[config.mk]
export PLATFORM = ihp-sg13g2
export DESIGN_NAME = bcd_mmss_counter
export DESIGN_NICKNAME = d
export VERILOG_FILES = /design/src/rtl/bcd_mmss_counter.sv
export SDC_FILE = /design/constraint.sdc
export NUM_CORES = 1
export LEC_CHECK = 0
export ABC_AREA = 1
export CORE_MARGIN = 30
export CORE_UTILIZATION = 65
export CTS_CLUSTER_SIZE = 5
export DETAILED_ROUTE_END_ITERATION = 10
export DONT_BUFFER_PORTS = 1
export GPL_TIMING_DRIVEN = 0
export HOLD_SLACK_MARGIN = 0.15
export PLACE_DENSITY = 0.81
export SLEW_MARGIN = 15
export SYNTH_ARGS = -nofsm -noshare
export SYNTH_HDL_FRONTEND = slang
export SYNTH_SLANG_ARGS = --single-unit
[constraint.sdc]
create_clock -name clki -period 6.53 [get_ports clki]
set_input_delay 0.3265 -clock clki [delete_from_list [all_inputs] [get_ports clki]]
set_output_delay 0.3265 -clock clki [all_outputs]
set_load 0.02 [all_outputs]
[src/rtl/bcd_mmss_counter.sv]
// bcd_mmss_counter
// Minutes:seconds BCD time counter clocked by the fast system clock.
// The divider's slow square wave arrives as asynchronous data on slow_i. It is
// synchronised, then edge-detected into one-cycle second ticks that advance a
// 4-digit BCD mm:ss value.
// Optional build macro LAP_CAPTURE_EN adds a lap input and a 16-bit lap_q
// snapshot of the digits.
// Legal parameter ranges: SYNC_STAGES 2..4, MIN_LIMIT 2..100.

module bcd_mmss_counter #(
   parameter int SYNC_STAGES = 2,
   parameter int MIN_LIMIT   = 60
) (
   input  logic        clki,
   input  logic        rst,
   input  logic        slow_i,
   input  logic        en,
   input  logic        clr,
   input  logic        inc_min,
   output logic [3:0]  sec_ones,
   output logic [3:0]  sec_tens,
   output logic [3:0]  min_ones,
   output logic [3:0]  min_tens,
   output logic        tick_o,
   output logic        wrap_o
`ifdef LAP_CAPTURE_EN
   ,
   input  logic        lap,
   output logic [15:0] lap_q
`endif
);

   // Ticks stay masked until the synchroniser has flushed the values it held
   // at reset, so a slow_i that is already high at release gives no tick.
   localparam int         PRIME_CYCLES  = SYNC_STAGES + 1;
   localparam logic [2:0] LP_PRIME_DONE = 3'(PRIME_CYCLES);
   localparam logic [7:0] LP_LIMIT      = 8'(MIN_LIMIT);

   logic [SYNC_STAGES-1:0] r_sync;
   logic                   r_edge;
   logic [2:0]             r_prime;
   logic                   r_tick;
   logic                   r_wrap;
   logic [3:0]             r_sec_ones;
   logic [3:0]             r_sec_tens;
   logic [3:0]             r_min_ones;
   logic [3:0]             r_min_tens;

   logic                   w_synced;
   logic                   w_rise;
   logic                   w_tick;
   logic                   w_step;
   logic                   w_sec_carry;
   logic [3:0]             w_sec_ones_next;
   logic [3:0]             w_sec_tens_next;
   logic [7:0]             w_min_val;
   logic [7:0]             w_min_sum;
   logic                   w_min_over;
   logic [7:0]             w_min_next;
   logic [3:0]             w_min_ones_next;
   logic [3:0]             w_min_tens_next;
   logic                   w_wrap;

   assign w_synced = r_sync[SYNC_STAGES-1];
   assign w_rise   = w_synced & ~r_edge;
   assign w_tick   = w_rise & (r_prime == LP_PRIME_DONE);
   assign w_step   = w_tick & en;

   // Synchroniser chain, edge register and priming counter
   always_ff @(posedge clki) begin
      // NOTE: reset is sampled on the clock edge like any other input; the
      // reset branch therefore sits inside the clocked block, not its sensitivity list.
      if (rst) begin
         // NOTE: state is written with <= so every flop samples pre-edge values
         // and the shift chain cannot collapse into a single stage.
         r_sync  <= '0;
         r_edge  <= 1'b0;
         r_prime <= '0;
      end else begin
         r_sync <= {r_sync[SYNC_STAGES-2:0], slow_i};
         r_edge <= w_synced;
         if (r_prime != LP_PRIME_DONE) begin
            r_prime <= r_prime + 3'd1;
         end
      end
   end

   // Seconds next-state with carry into the minutes
   always_comb begin
      // NOTE: every output gets a default first, so no path through the block
      // can leave a value unassigned and infer a latch.
      w_sec_ones_next = r_sec_ones;
      w_sec_tens_next = r_sec_tens;
      w_sec_carry     = 1'b0;
      if (w_step) begin
         if (r_sec_ones == 4'd9) begin
            w_sec_ones_next = 4'd0;
            if (r_sec_tens == 4'd5) begin
               w_sec_tens_next = 4'd0;
               w_sec_carry     = 1'b1;
            end else begin
               w_sec_tens_next = r_sec_tens + 4'd1;
            end
         end else begin
            w_sec_ones_next = r_sec_ones + 4'd1;
         end
      end
   end

   // Minutes are advanced as a binary value by 0..2 and re-encoded. The sum
   // never exceeds MIN_LIMIT+1, so a single conditional subtract is the modulus.
   assign w_min_val       = 8'(r_min_tens) * 8'd10 + 8'(r_min_ones);
   assign w_min_sum       = w_min_val + 8'(w_sec_carry) + 8'(inc_min);
   assign w_min_over      = (w_min_sum >= LP_LIMIT);
   assign w_min_next      = w_min_over ? (w_min_sum - LP_LIMIT) : w_min_sum;
   assign w_min_tens_next = 4'(w_min_next / 8'd10);
   assign w_min_ones_next = 4'(w_min_next % 8'd10);

   // A wrap is reported only when the seconds carry takes part in crossing zero;
   // a wrap caused by inc_min alone is a time-set action, not elapsed time.
   assign w_wrap = w_sec_carry & w_min_over;

   // Tick and wrap pulses; clr masks wrap but leaves tick visible
   always_ff @(posedge clki) begin
      if (rst) begin
         r_tick <= 1'b0;
         r_wrap <= 1'b0;
      end else begin
         r_tick <= w_tick;
         r_wrap <= w_wrap & ~clr;
      end
   end

   // Digit registers: clr beats counting and inc_min
   always_ff @(posedge clki) begin
      if (rst || clr) begin
         r_sec_ones <= 4'd0;
         r_sec_tens <= 4'd0;
         r_min_ones <= 4'd0;
         r_min_tens <= 4'd0;
      end else begin
         r_sec_ones <= w_sec_ones_next;
         r_sec_tens <= w_sec_tens_next;
         r_min_ones <= w_min_ones_next;
         r_min_tens <= w_min_tens_next;
      end
   end

   assign sec_ones = r_sec_ones;
   assign sec_tens = r_sec_tens;
   assign min_ones = r_min_ones;
   assign min_tens = r_min_tens;
   assign tick_o   = r_tick;
   assign wrap_o   = r_wrap;

`ifdef LAP_CAPTURE_EN
   logic [15:0] r_lap;

   // Lap snapshot of the pre-update digits; unaffected by clr
   always_ff @(posedge clki) begin
      if (rst) begin
         r_lap <= 16'h0000;
      end else if (lap) begin
         r_lap <= {r_min_tens, r_min_ones, r_sec_tens, r_sec_ones};
      end
   end

   assign lap_q = r_lap;
`endif

endmodule

==> results.md, run 1 <==
- I/O pin total: 24
- Share of cells above drive strength 1: 0.147
- Final core utilization: 0.714
- Syn_area_per_cell: 13.9 µm²
- Hold Path Class: primary input to flop
- DR WL/cell: 20.2 µm
- Core Rows: 17
- CTS tree: done
- Critical path class: flop to flop
- Max IR drop VDD: 1340 µV
- Tcrit/Tclk final: 0.441
- Max-slew violation count: 0
- DR pass1 iterations: 4
- Yosys top cell by area: dfrbpq_1
- CP Buf/Inv Count: 2
- GRT overflow: 0
- Global-route wire length before repair: 7.17 mm
- Post_cts resized: 0
- H-tree depth: 2
- Setup crit start kind: flop
- Post-Route WL: 4.54 mm
- R2r startpoint: sec_tens[3]
- Yosys warns: 1
- Initial antenna violation count: 0
- Hold Violations, Final: 0
- Hold_buf cts: 0
- Static Leak: around 84 nW
- CP Max Fanout: 5
- Routed via count: 1,250
- Tmin final: 2.88 ns
- Post-CTS setup buffer count: 0
- Highest-delay cell along the critical path: dfrbpq_1
- Filler cell count: slightly above 200
- Initial Util: 0.660
- Max-fanout violation count: 0
- Yosys reg bits: 24
- TNS Setup: 0 ns
- Post-synth cell types: 28
- Vias per inst: 5.58
- Status: complete, no violations
- Tot GR Track Use: 0.0404
- Vias in the first global route: 1,202
- # diodes: 0
- Die Footprint: about 0.016 mm²
- Die W: approximately 120 µm
- PwrDens: 85.8 mW/mm²
- Reg2reg path depth: 27
- Fmax: 347 MHz
- Worst slew pin tran: 0.317 ns
- Synth-to-Final Area Change: 8.10%
- Nets: 232
- Critical path required time: 6.61 ns
- Slew margin rel.: 0.874
- Post-synthesis sequential area ratio: 0.434
- CTS Root Cell: buf_2
- Port bufs: 0
- Core area: 0.00410 mm²
- Setup crit start: sec_tens[3]
- Die H: 125 µm
- Worst Skew: 0.0106 ns
- Hold Startpoint: slow_i
- Clk sinks: 24
- Crit path depth: 27
- Pin count of the biggest net entering global routing: 9
- Cts bufs inserted: 5
- MaxCap Viol Count: 0
- Slowest Stage Delay on Critical Path: 0.25 ns
- DR iter-0 viols: just under 70
- Number of well taps: 0
- Clock Latency Late Sink: roughly 0.2 ns
- Antenna-violating nets left: 0
- Top cell type's share of synthesized area: 0.434
- Reg-to-reg slack, setup: 3.65 ns
- Critical path endpoint: min_ones[2]
- Worst-path clk slew: around 0.07 ns
- Crit path top cell by count: nand2_2
- # setup viols final: 0
- Top Family by Delay on Critical Path: simple AND/OR/NAND/NOR gates
- Worst R2R End: min_ones[2]
- Crit. End Element: flop
- Cell Area, Synth: 0.00271 mm²
- Crit path arrival time: 2.96 ns
- Synth area leaders: dfrbpq_1 43%, nand2_2 8.4%, nand2_1 8.0%
- Post-synthesis cell count: ~200
- Clk buf depth: 2
- Post-route DRC violation count: 0
- Hpwl dp: 3.69 mm
- Routability cong.: 0.500
- RSZ-0062 raised after global routing: no
-- how the worst min path moves through the flow --
| stage | endpoint | slack [ns] | cells after the start |
|---|---|---|---|
| 6_report | r_sync[0] | 0.22 | 1 |
| 5_1_grt | r_sync[0] | 0.19 | 1 |
| 4_1_cts | r_sync[0] | 0.21 | 1 |
| 3_5_place_dp | r_sync[1] | 0.25 | 1 |
| 3_3_place_gp | r_sync[1] | 0.25 | 1 |
| 2_1_floorplan | r_sync[1] | 0.25 | 1 |
-- metal layers --
metal	wire [µm]	up-vias	GRT usage
Metal4	86	0	0
Metal1	-	675	-
Metal3	1760	24	0.0603
Metal2	2690	551	0.107
Metal5	0	-	0
-- through the flow --
step / setup slack, ns / area (µm²) / std cells / power, mW / hold WS (ns)
detailed placement: 3.71 / 2880 / 219 / 0.211 / 0.251
CTS: 3.66 / 2930 / 224 / 0.253 / 0.207
global placement: 3.89 / 2880 / 218 / 0.210 / 0.249
floorplan: 4.13 / 2880 / 218 / 0.209 / 0.246
finish: 3.65 / 2930 / 224 / 0.251 / 0.219
global route: 3.40 / 2930 / 224 / 0.258 / 0.192
-- registers in the layout (all words and copies together) (netlist names) --
signal / cells
min_ones: 4
min_tens: 4
r_edge: 1
r_prime: 3
r_sync: 2
sec_ones: 4
sec_tens: 4
tick_o: 1
wrap_o: 1
-- cell type report --
| class | instances | area [µm²] | area share |
|---|---|---|---|
| Clock buffer | 5 | 45.4 | 0.0155 |
| Timing Repair Buffer | 1 | 7.26 | 0.00248 |
| Sequential cell | 24 | 1180 | 0.401 |
| Inverter | 29 | 165 | 0.0564 |
| Buffer | 1 | 7.26 | 0.00248 |
| Multi-Input combinational cell | 140 | 1350 | 0.462 |
| Tie cell | 24 | 174 | 0.0595 |
-- layout by cell type (no fill, tap or decap), types with 5 or more instances in the layout --
cell	n
a21oi_1	14
buf_2	5
dfrbpq_1	24
inv_1	27
nand2_1	30
nand2_2	21
nand3_1	8
nor2_1	11
nor2b_1	6
nor3_1	11
o21ai_1	6
tiehi	24
xnor2_1	5
xor2_1	7
-- worst reg2reg max path: cells and delay by family, from the launching register on --
family,cells,stage delay [ns]
compound gates,1,0.05
xor+xnor,2,0.28
simple gates,22,2.02
buf+inv,2,0.14
flops,1,0.25
-- kinds of logic after synthesis --
| group | share of synthesized area |
|---|---|
| buffers and inverters | 0.0636 |
| AOI/OAI and AO/OA | 0.0810 |
| and+or+nand+nor | 0.354 |
| DFF | 0.434 |
| xor gates and xnor gates | 0.0643 |
| other | 0.00268 |
-- Yosys cell counts --
library cell,instances
nand2_1,30
inv_1,27
dfrbpq_1,24
nand2_2,21
a21oi_1,14
nor2_1,11
nor3_1,11
nand3_1,8
xor2_1,7
nor2b_1,6
o21ai_1,6
xnor2_1,5
and2_1,3
nand3b_1,3
nand4_1,3
and3_1,2
nand2b_1,2
nor3_2,2
a21o_1,1
a21oi_2,1
a22oi_1,1
buf_1,1
inv_2,1
inv_4,1
nor2_2,1
nor4_1,1
or2_2,1
tiehi,1
-- report_power, final --
part	switching (mW)	internal, mW
logic	0.00479	0.00182
clock network	0.0287	0.0154
registers	0.00120	0.199
(Power assumes the default switching activity.)
==> inputs of run 2 (changes only) <==
--- a/config.mk
+++ b/config.mk
@@ -7,13 +7,13 @@
 export LEC_CHECK = 0
 export ABC_AREA = 1
 export CORE_MARGIN = 30
-export CORE_UTILIZATION = 65
+export CORE_UTILIZATION = 56
 export CTS_CLUSTER_SIZE = 5
 export DETAILED_ROUTE_END_ITERATION = 10
 export DONT_BUFFER_PORTS = 1
 export GPL_TIMING_DRIVEN = 0
 export HOLD_SLACK_MARGIN = 0.15
-export PLACE_DENSITY = 0.81
+export PLACE_DENSITY = 0.74
 export SLEW_MARGIN = 15
 export SYNTH_ARGS = -nofsm -noshare
 export SYNTH_HDL_FRONTEND = slang
==> constraint.sdc (replaced) <==
create_clock -name clki -period 2.47 [get_ports clki]
set_input_delay 0.1235 -clock clki [delete_from_list [all_inputs] [get_ports clki]]
set_output_delay 0.1235 -clock clki [all_outputs]
set_load 0.02 [all_outputs]
==> run 2 against run 1 <==
  * The run now ends with setup timing unresolved
  * Clock-buffer cell count unchanged
  * Largest power group unchanged
  * Clock skew down 0.0036 ns
  * Clock power rose to 2.7 times the previous value
  * Die area up 8.2%
  * Critical path type unchanged
  * Routed wire length up 58%
  * Register-to-register slack worse by 4.1 ns
  * Worst hold slack worse by 0.015 ns
  * Critical endpoint unchanged
  * Cell area up 26%
  * Flip-flop and latch count unchanged
  * First-iteration DRC count up 110%
  * Total power rose to 2.7 times the previous value
  * Critical path depth up 1
==> results.md, run 2 (synthesized netlist as in run 1, its figures left out) <==
- Crit path top cell by count: nand2_2
- DR pass1 iterations: 4
- Slew margin rel.: 0.857
- Worst-path clk slew: ~0.07 ns
- Hold Violations, Final: 0
- Initial antenna violation count: 0
- Most frequent cells in the layout: 79 x buf_1, 28 x nand2_2, 24 x inv_1, 24 x tiehi, 23 x nand2_1
- Failing checks: setup timing
- Highest-delay cell along the critical path: dfrbpq_2
- Global-route wire length before repair: 10.4 mm
- Total Power: a little under 700 µW
- Hold Path Class: primary input to flop
- Worst hold stages: 3
- Clk buf depth: 2
- Clock Latency Late Sink: 0.20 ns
- MaxCap Viol Count: 0
- Hpwl dp: 3.77 mm
- Share of cells above drive strength 1: 0.199
- Tcrit/Tclk final: 1.17
- Die Footprint: 0.0168 mm²
- Number of well taps: 0
- DR iter-0 viols: 146
- Critical path required time: 2.55 ns
- Die H: 130 µm
- Core Rows: 18
- CTS tree: done
- # diodes: 0
- Routability cong.: 0.490
- # setup viols final: 6
- Tot GR Track Use: 0.0568
- Clk sinks: 24
- PnR worst setup slack: -0.427 ns
- R2r startpoint: r_prime[2]
- CTS Root Cell: buf_2
- DR WL/cell: 23.0 µm
- Post-route DRC violation count: 0
- Crit path depth: 28
- Pin count of the biggest net entering global routing: 9
- Worst slew pin tran: 0.359 ns
- Synth-to-Final Area Change: 36.5%
- Max IR drop VDD: 1520 µV
- Routed via count: 1,795
- PwrDens: 184 mW/mm²
- GRT overflow: 0
- Filler cell count: 187
- CP Max Fanout: 4
- Fmax: 345 MHz
- Top Family by Delay on Critical Path: simple AND/OR/NAND/NOR gates
- Static Leak: 87.8 nW
- Reg-to-reg slack, setup: -0.43 ns
- Worst R2R End: min_ones[2]
- Worst Hold End: min_ones[0]
- Status: complete, but fails checks
- Max-fanout violation count: 0
- Core area: 0.00470 mm²
- Cts bufs inserted: 5
- Post-Route WL: 7.16 mm
- Tmin final: 2.90 ns
- Die W: 130 µm
- Critical path class: flop to flop
- CP Buf/Inv Count: 6
- Setup crit start kind: flop
- RSZ-0062 raised after global routing: yes
- H-tree depth: 2
- DP Worst Slack: -0.376 ns
- Initial Util: 0.576
- Most common cell after layout, fill and taps aside: buf_1
- I/O pin total: 24
- Vias per inst: between 5 and 6
- Port bufs: 0
- Slowest Stage Delay on Critical Path: between 0.2 and 0.25 ns
- Worst Skew: 0.00702 ns
- Hold Startpoint: inc_min
- Crit path arrival time: 2.98 ns
- Reg2reg path depth: 28
- Max-slew violation count: 0
- Vias in the first global route: approximately 1,600
- Antenna-violating nets left: 0
- Nets: 319
- Crit. End Element: flop
- TNS Setup: -1.80 ns
==> run 2: changes by cell type in the layout (fill, tap and decap cells not counted), sizes merged <==
cell / before / now
buf: 7 / 90
dlygate4sd3: 0 / 4
==> run 2: worst max-delay path by stage <==
| stage | from | end | slack [ns] |
|---|---|---|---|
| floorplan | sec_tens[3] | min_ones[2] | 0.08 |
| global placement | sec_tens[3] | min_ones[2] | -0.19 |
| detailed placement | r_prime[0] | min_ones[2] | -0.38 |
| CTS | r_prime[2] | min_ones[2] | -0.21 |
| global route | r_prime[2] | min_ones[2] | -0.60 |
| finish | r_prime[2] | min_ones[2] | -0.43 |
==> run 2: layer usage <==
layer	track usage	routed length [µm]	vias to the layer above
Metal2	0.151	3510	804
Metal1	-	-	849
Metal3	0.0722	2640	142
Metal5	0	0	-
Metal4	0.0159	1010	0
==> run 2: what timing repair did <==
action	CTS	global route
setup buffers	78	25
pin swaps	10	13
hold buffers	4	0
endpoints found under the setup margin	4	7
resized for setup	9	20
hold endpoints to repair	8	0
==> run 2: where the power goes <==
group / internal, mW / switching (mW)
Clock: 0.0406 / 0.0791
Combinational: 0.0121 / 0.0177
Sequential: 0.528 / 0.00342
Total: 0.580 / 0.100
==> run 2: worst register-to-register path, delay by kind of cell (launching register included) <==
| family | cells | stage delay (ns) |
|---|---|---|
| and+or+nand+nor | 20 | 1.84 |
| buffers and inverters | 6 | 0.50 |
| DFF | 1 | 0.21 |
| xor gates and xnor gates | 1 | 0.15 |
| AOI/OAI and AO/OA | 1 | 0.06 |
==> run 2: layout make-up <==
cell class	count	area, µm²	area share
tie	24	174	0.0471
sequential	24	1190	0.321
clock buffer	5	45.4	0.0123
buffer	1	7.26	0.00196
multi-input combinational	140	1410	0.382
timing repair buffer	88	700	0.189
inverter	29	171	0.0461
==> run 2: stage by stage <==
step	util	cell area, µm²	std cells	hold slack (ns)
2_1_floorplan	-	2880	218	0.214
3_3_place_gp	0.611	2880	218	0.215
3_5_place_dp	0.613	2880	219	0.225
4_1_cts	0.762	3590	305	0.157
5_1_grt	0.786	3700	311	0.182
6_report	0.786	3700	311	0.203
==> inputs of run 3 (changes only) <==
--- a/config.mk
+++ b/config.mk
@@ -6,14 +6,14 @@
 export NUM_CORES = 1
 export LEC_CHECK = 0
 export ABC_AREA = 1
+export BUFFER_PORTS_ARGS = -buffer_cell sg13g2_buf_2
 export CORE_MARGIN = 30
-export CORE_UTILIZATION = 56
+export CORE_UTILIZATION = 52
 export CTS_CLUSTER_SIZE = 5
 export DETAILED_ROUTE_END_ITERATION = 10
-export DONT_BUFFER_PORTS = 1
 export GPL_TIMING_DRIVEN = 0
 export HOLD_SLACK_MARGIN = 0.15
-export PLACE_DENSITY = 0.74
+export PLACE_DENSITY = 0.75
 export SLEW_MARGIN = 15
 export SYNTH_ARGS = -nofsm -noshare
 export SYNTH_HDL_FRONTEND = slang
==> run 3 against run 2 <==
  * The run still ends with setup timing unresolved
  * Cell area is essentially flat
  * Clock-buffer cell count did not move
  * Sequential share of layout area fell by 0.21 points
  * Global-route usage is 1.0 points lower
  * First-iteration DRC count decreased by 17%
  * Clock skew down 0.0035 ns
  * Critical endpoint unchanged
==> results.md, run 3 (synthesized netlist as in run 1, its figures left out) <==
- Tot GR Track Use: 0.0467
- Post-Route WL: 5.88 mm
- WL Metal2: 3.50 mm
- R2r startpoint: r_prime[2]
- Placed cell count: about 240
- Cts bufs inserted: 5
- Max IR drop VDD: roughly 3200 µV
- Total Power: 715 µW
- Setup crit start: r_prime[2]
- Metal3 wire len: 2.14 mm
- Die H: 132 µm
- Worst R2R End: min_ones[2]
- Hpwl dp: 3.64 mm
- DR pass1 iterations: 4
- Core area: 0.00514 mm²
- Vias per inst: 5.10
- Post-Place Cell Area: 0.00308 mm²
- Tmin final: 2.68 ns
- Worst-path clk slew: approximately 0.050 ns
- Status: complete, but fails checks
- Worst Skew: around 0.0035 ns
- Critical path required time: 2.54 ns
- Failing checks: setup timing
- Vias in the first global route: 1,529
- Clock Latency Late Sink: 0.19 ns
- Core Rows: 19
- DR WL/cell: 19.4 µm
- Reg-to-reg slack, setup: -0.21 ns
- Number of well taps: 0
- RSZ-0062 raised after global routing: yes
- # setup viols final: 5
- Tcrit/Tclk final: 1.09
- Clk buf depth: 2
- I/O pin total: 24
- PnR worst setup slack: -0.214 ns
- Most frequent cells in the layout: 48 x buf_1, 31 x buf_2, 28 x nand2_2, 25 x inv_1, 24 x tiehi
- DP Worst Slack: -0.257 ns
- Reg2reg path depth: 27
- Static Leak: 107 nW
- Hold Violations, Final: 0
- Slew margin rel.: 0.874
- Hold Path Class: primary input to flop
- CP Max Fanout: 4
- GRT overflow: 0
- Max-fanout violation count: 0
- Final hold slack: ~0.16 ns
- Critical path class: flop to flop
- Metal4 wire length: 244 µm
- Initial antenna violation count: 0
- Nets: 312
- TNS Setup: -0.816 ns
- CTS Root Cell: buf_4
- Clk sinks: 24
- CTS tree: done
- Antenna-violating nets left: 0
- Synth-to-Final Area Change: 36.6%
- Fmax: ~370 MHz
- Crit. End Element: flop
- PwrDens: 193 mW/mm²
- Die W: between 100 and 150 µm
- Share of cells above drive strength 1: 0.283
- Port bufs: 22
- DR iter-0 viols: 121
- Routed via count: between 1,500 and 2,000
- Worst slew pin tran: 0.317 ns
- # diodes: 0
- Finished Layout Cells: 304
- Final core utilization: 0.720
- Most common cell after layout, fill and taps aside: buf_1
- Post-route cell area: 0.00370 mm²
- Initial Util: 0.527
- H-tree depth: 2
- Die Footprint: 0.0175 mm²
- Critical path endpoint: min_ones[2]
- Crit path arrival time: 2.75 ns
- Setup crit start kind: flop
- Global-route wire length before repair: 9.50 mm
- MaxCap Viol Count: 0
- Post-route DRC violation count: 0
- Pin count of the biggest net entering global routing: 9
- Max-slew violation count: 0
- Routability cong.: 0.489
-- run 3: final cells by class --
cell class / count / area [µm²]
fill: 273 / 1440
multi-input combinational: 140 / 1420
sequential: 24 / 1180
timing repair buffer: 81 / 677
tie: 24 / 174
inverter: 29 / 169
clock buffer: 5 / 72.6
buffer: 1 / 7.26
-- run 3: repair_timing --
action / in CTS / in global routing
setup endpoints to repair: 4 / 15
hold buffers: 1 / 0
setup buffers: 58 / 16
gates resized for setup: 11 / 19
gates cloned: 0 / 0
hold endpoints to repair: 1 / 0
pin swaps: 7 / 10
-- run 3: how the worst min path moves through the flow --
| stage | startpoint | end | cells after the start |
|---|---|---|---|
| floorplan | slow_i | r_sync[0] | 1 |
| global placement | r_sync[0] | r_sync[1] | 1 |
| detailed placement | r_sync[0] | r_sync[1] | 1 |
| CTS | rst | r_sync[0] | 2 |
| global route | rst | r_sync[1] | 2 |
| finish | rst | r_sync[0] | 2 |
-- run 3: where the power goes --
part / switching (mW) / internal [mW] / total (mW)
Clock: 0.0817 / 0.0747 / 0.157
Sequential: 0.00247 / 0.531 / 0.533
Combinational: 0.0155 / 0.00920 / 0.0247
-- run 3: routing by layer --
| layer | share of wire | global-route usage |
|---|---|---|
| Metal2 | 0.59 | 0.128 |
| Metal3 | 0.36 | 0.0624 |
| Metal4 | 0.041 | 0.00445 |
| Metal5 | 0 | 0 |
-- run 3: worst max-delay path, stage by stage (launching register included) --
cell and delay (ns):
dfrbpq_2 0.20, inv_4 0.03, nand3_1 0.13, nor3_2 0.14
nand4_1 0.16, nand2_2 0.07, nand2_2 0.05, nand2_2 0.05
nand2_2 0.06, nand3b_1 0.06, nand2_2 0.06, nor2_2 0.08
nand4_1 0.12, buf_2 0.12, buf_1 0.07, nor2b_2 0.09
inv_2 0.05, nand3_1 0.13, buf_1 0.10, nand4_1 0.06
nand3_1 0.14, buf_1 0.10, inv_1 0.04, nand2_1 0.06
nand2_1 0.06, nand2_1 0.12, or2_2 0.17, a21oi_2 0.06
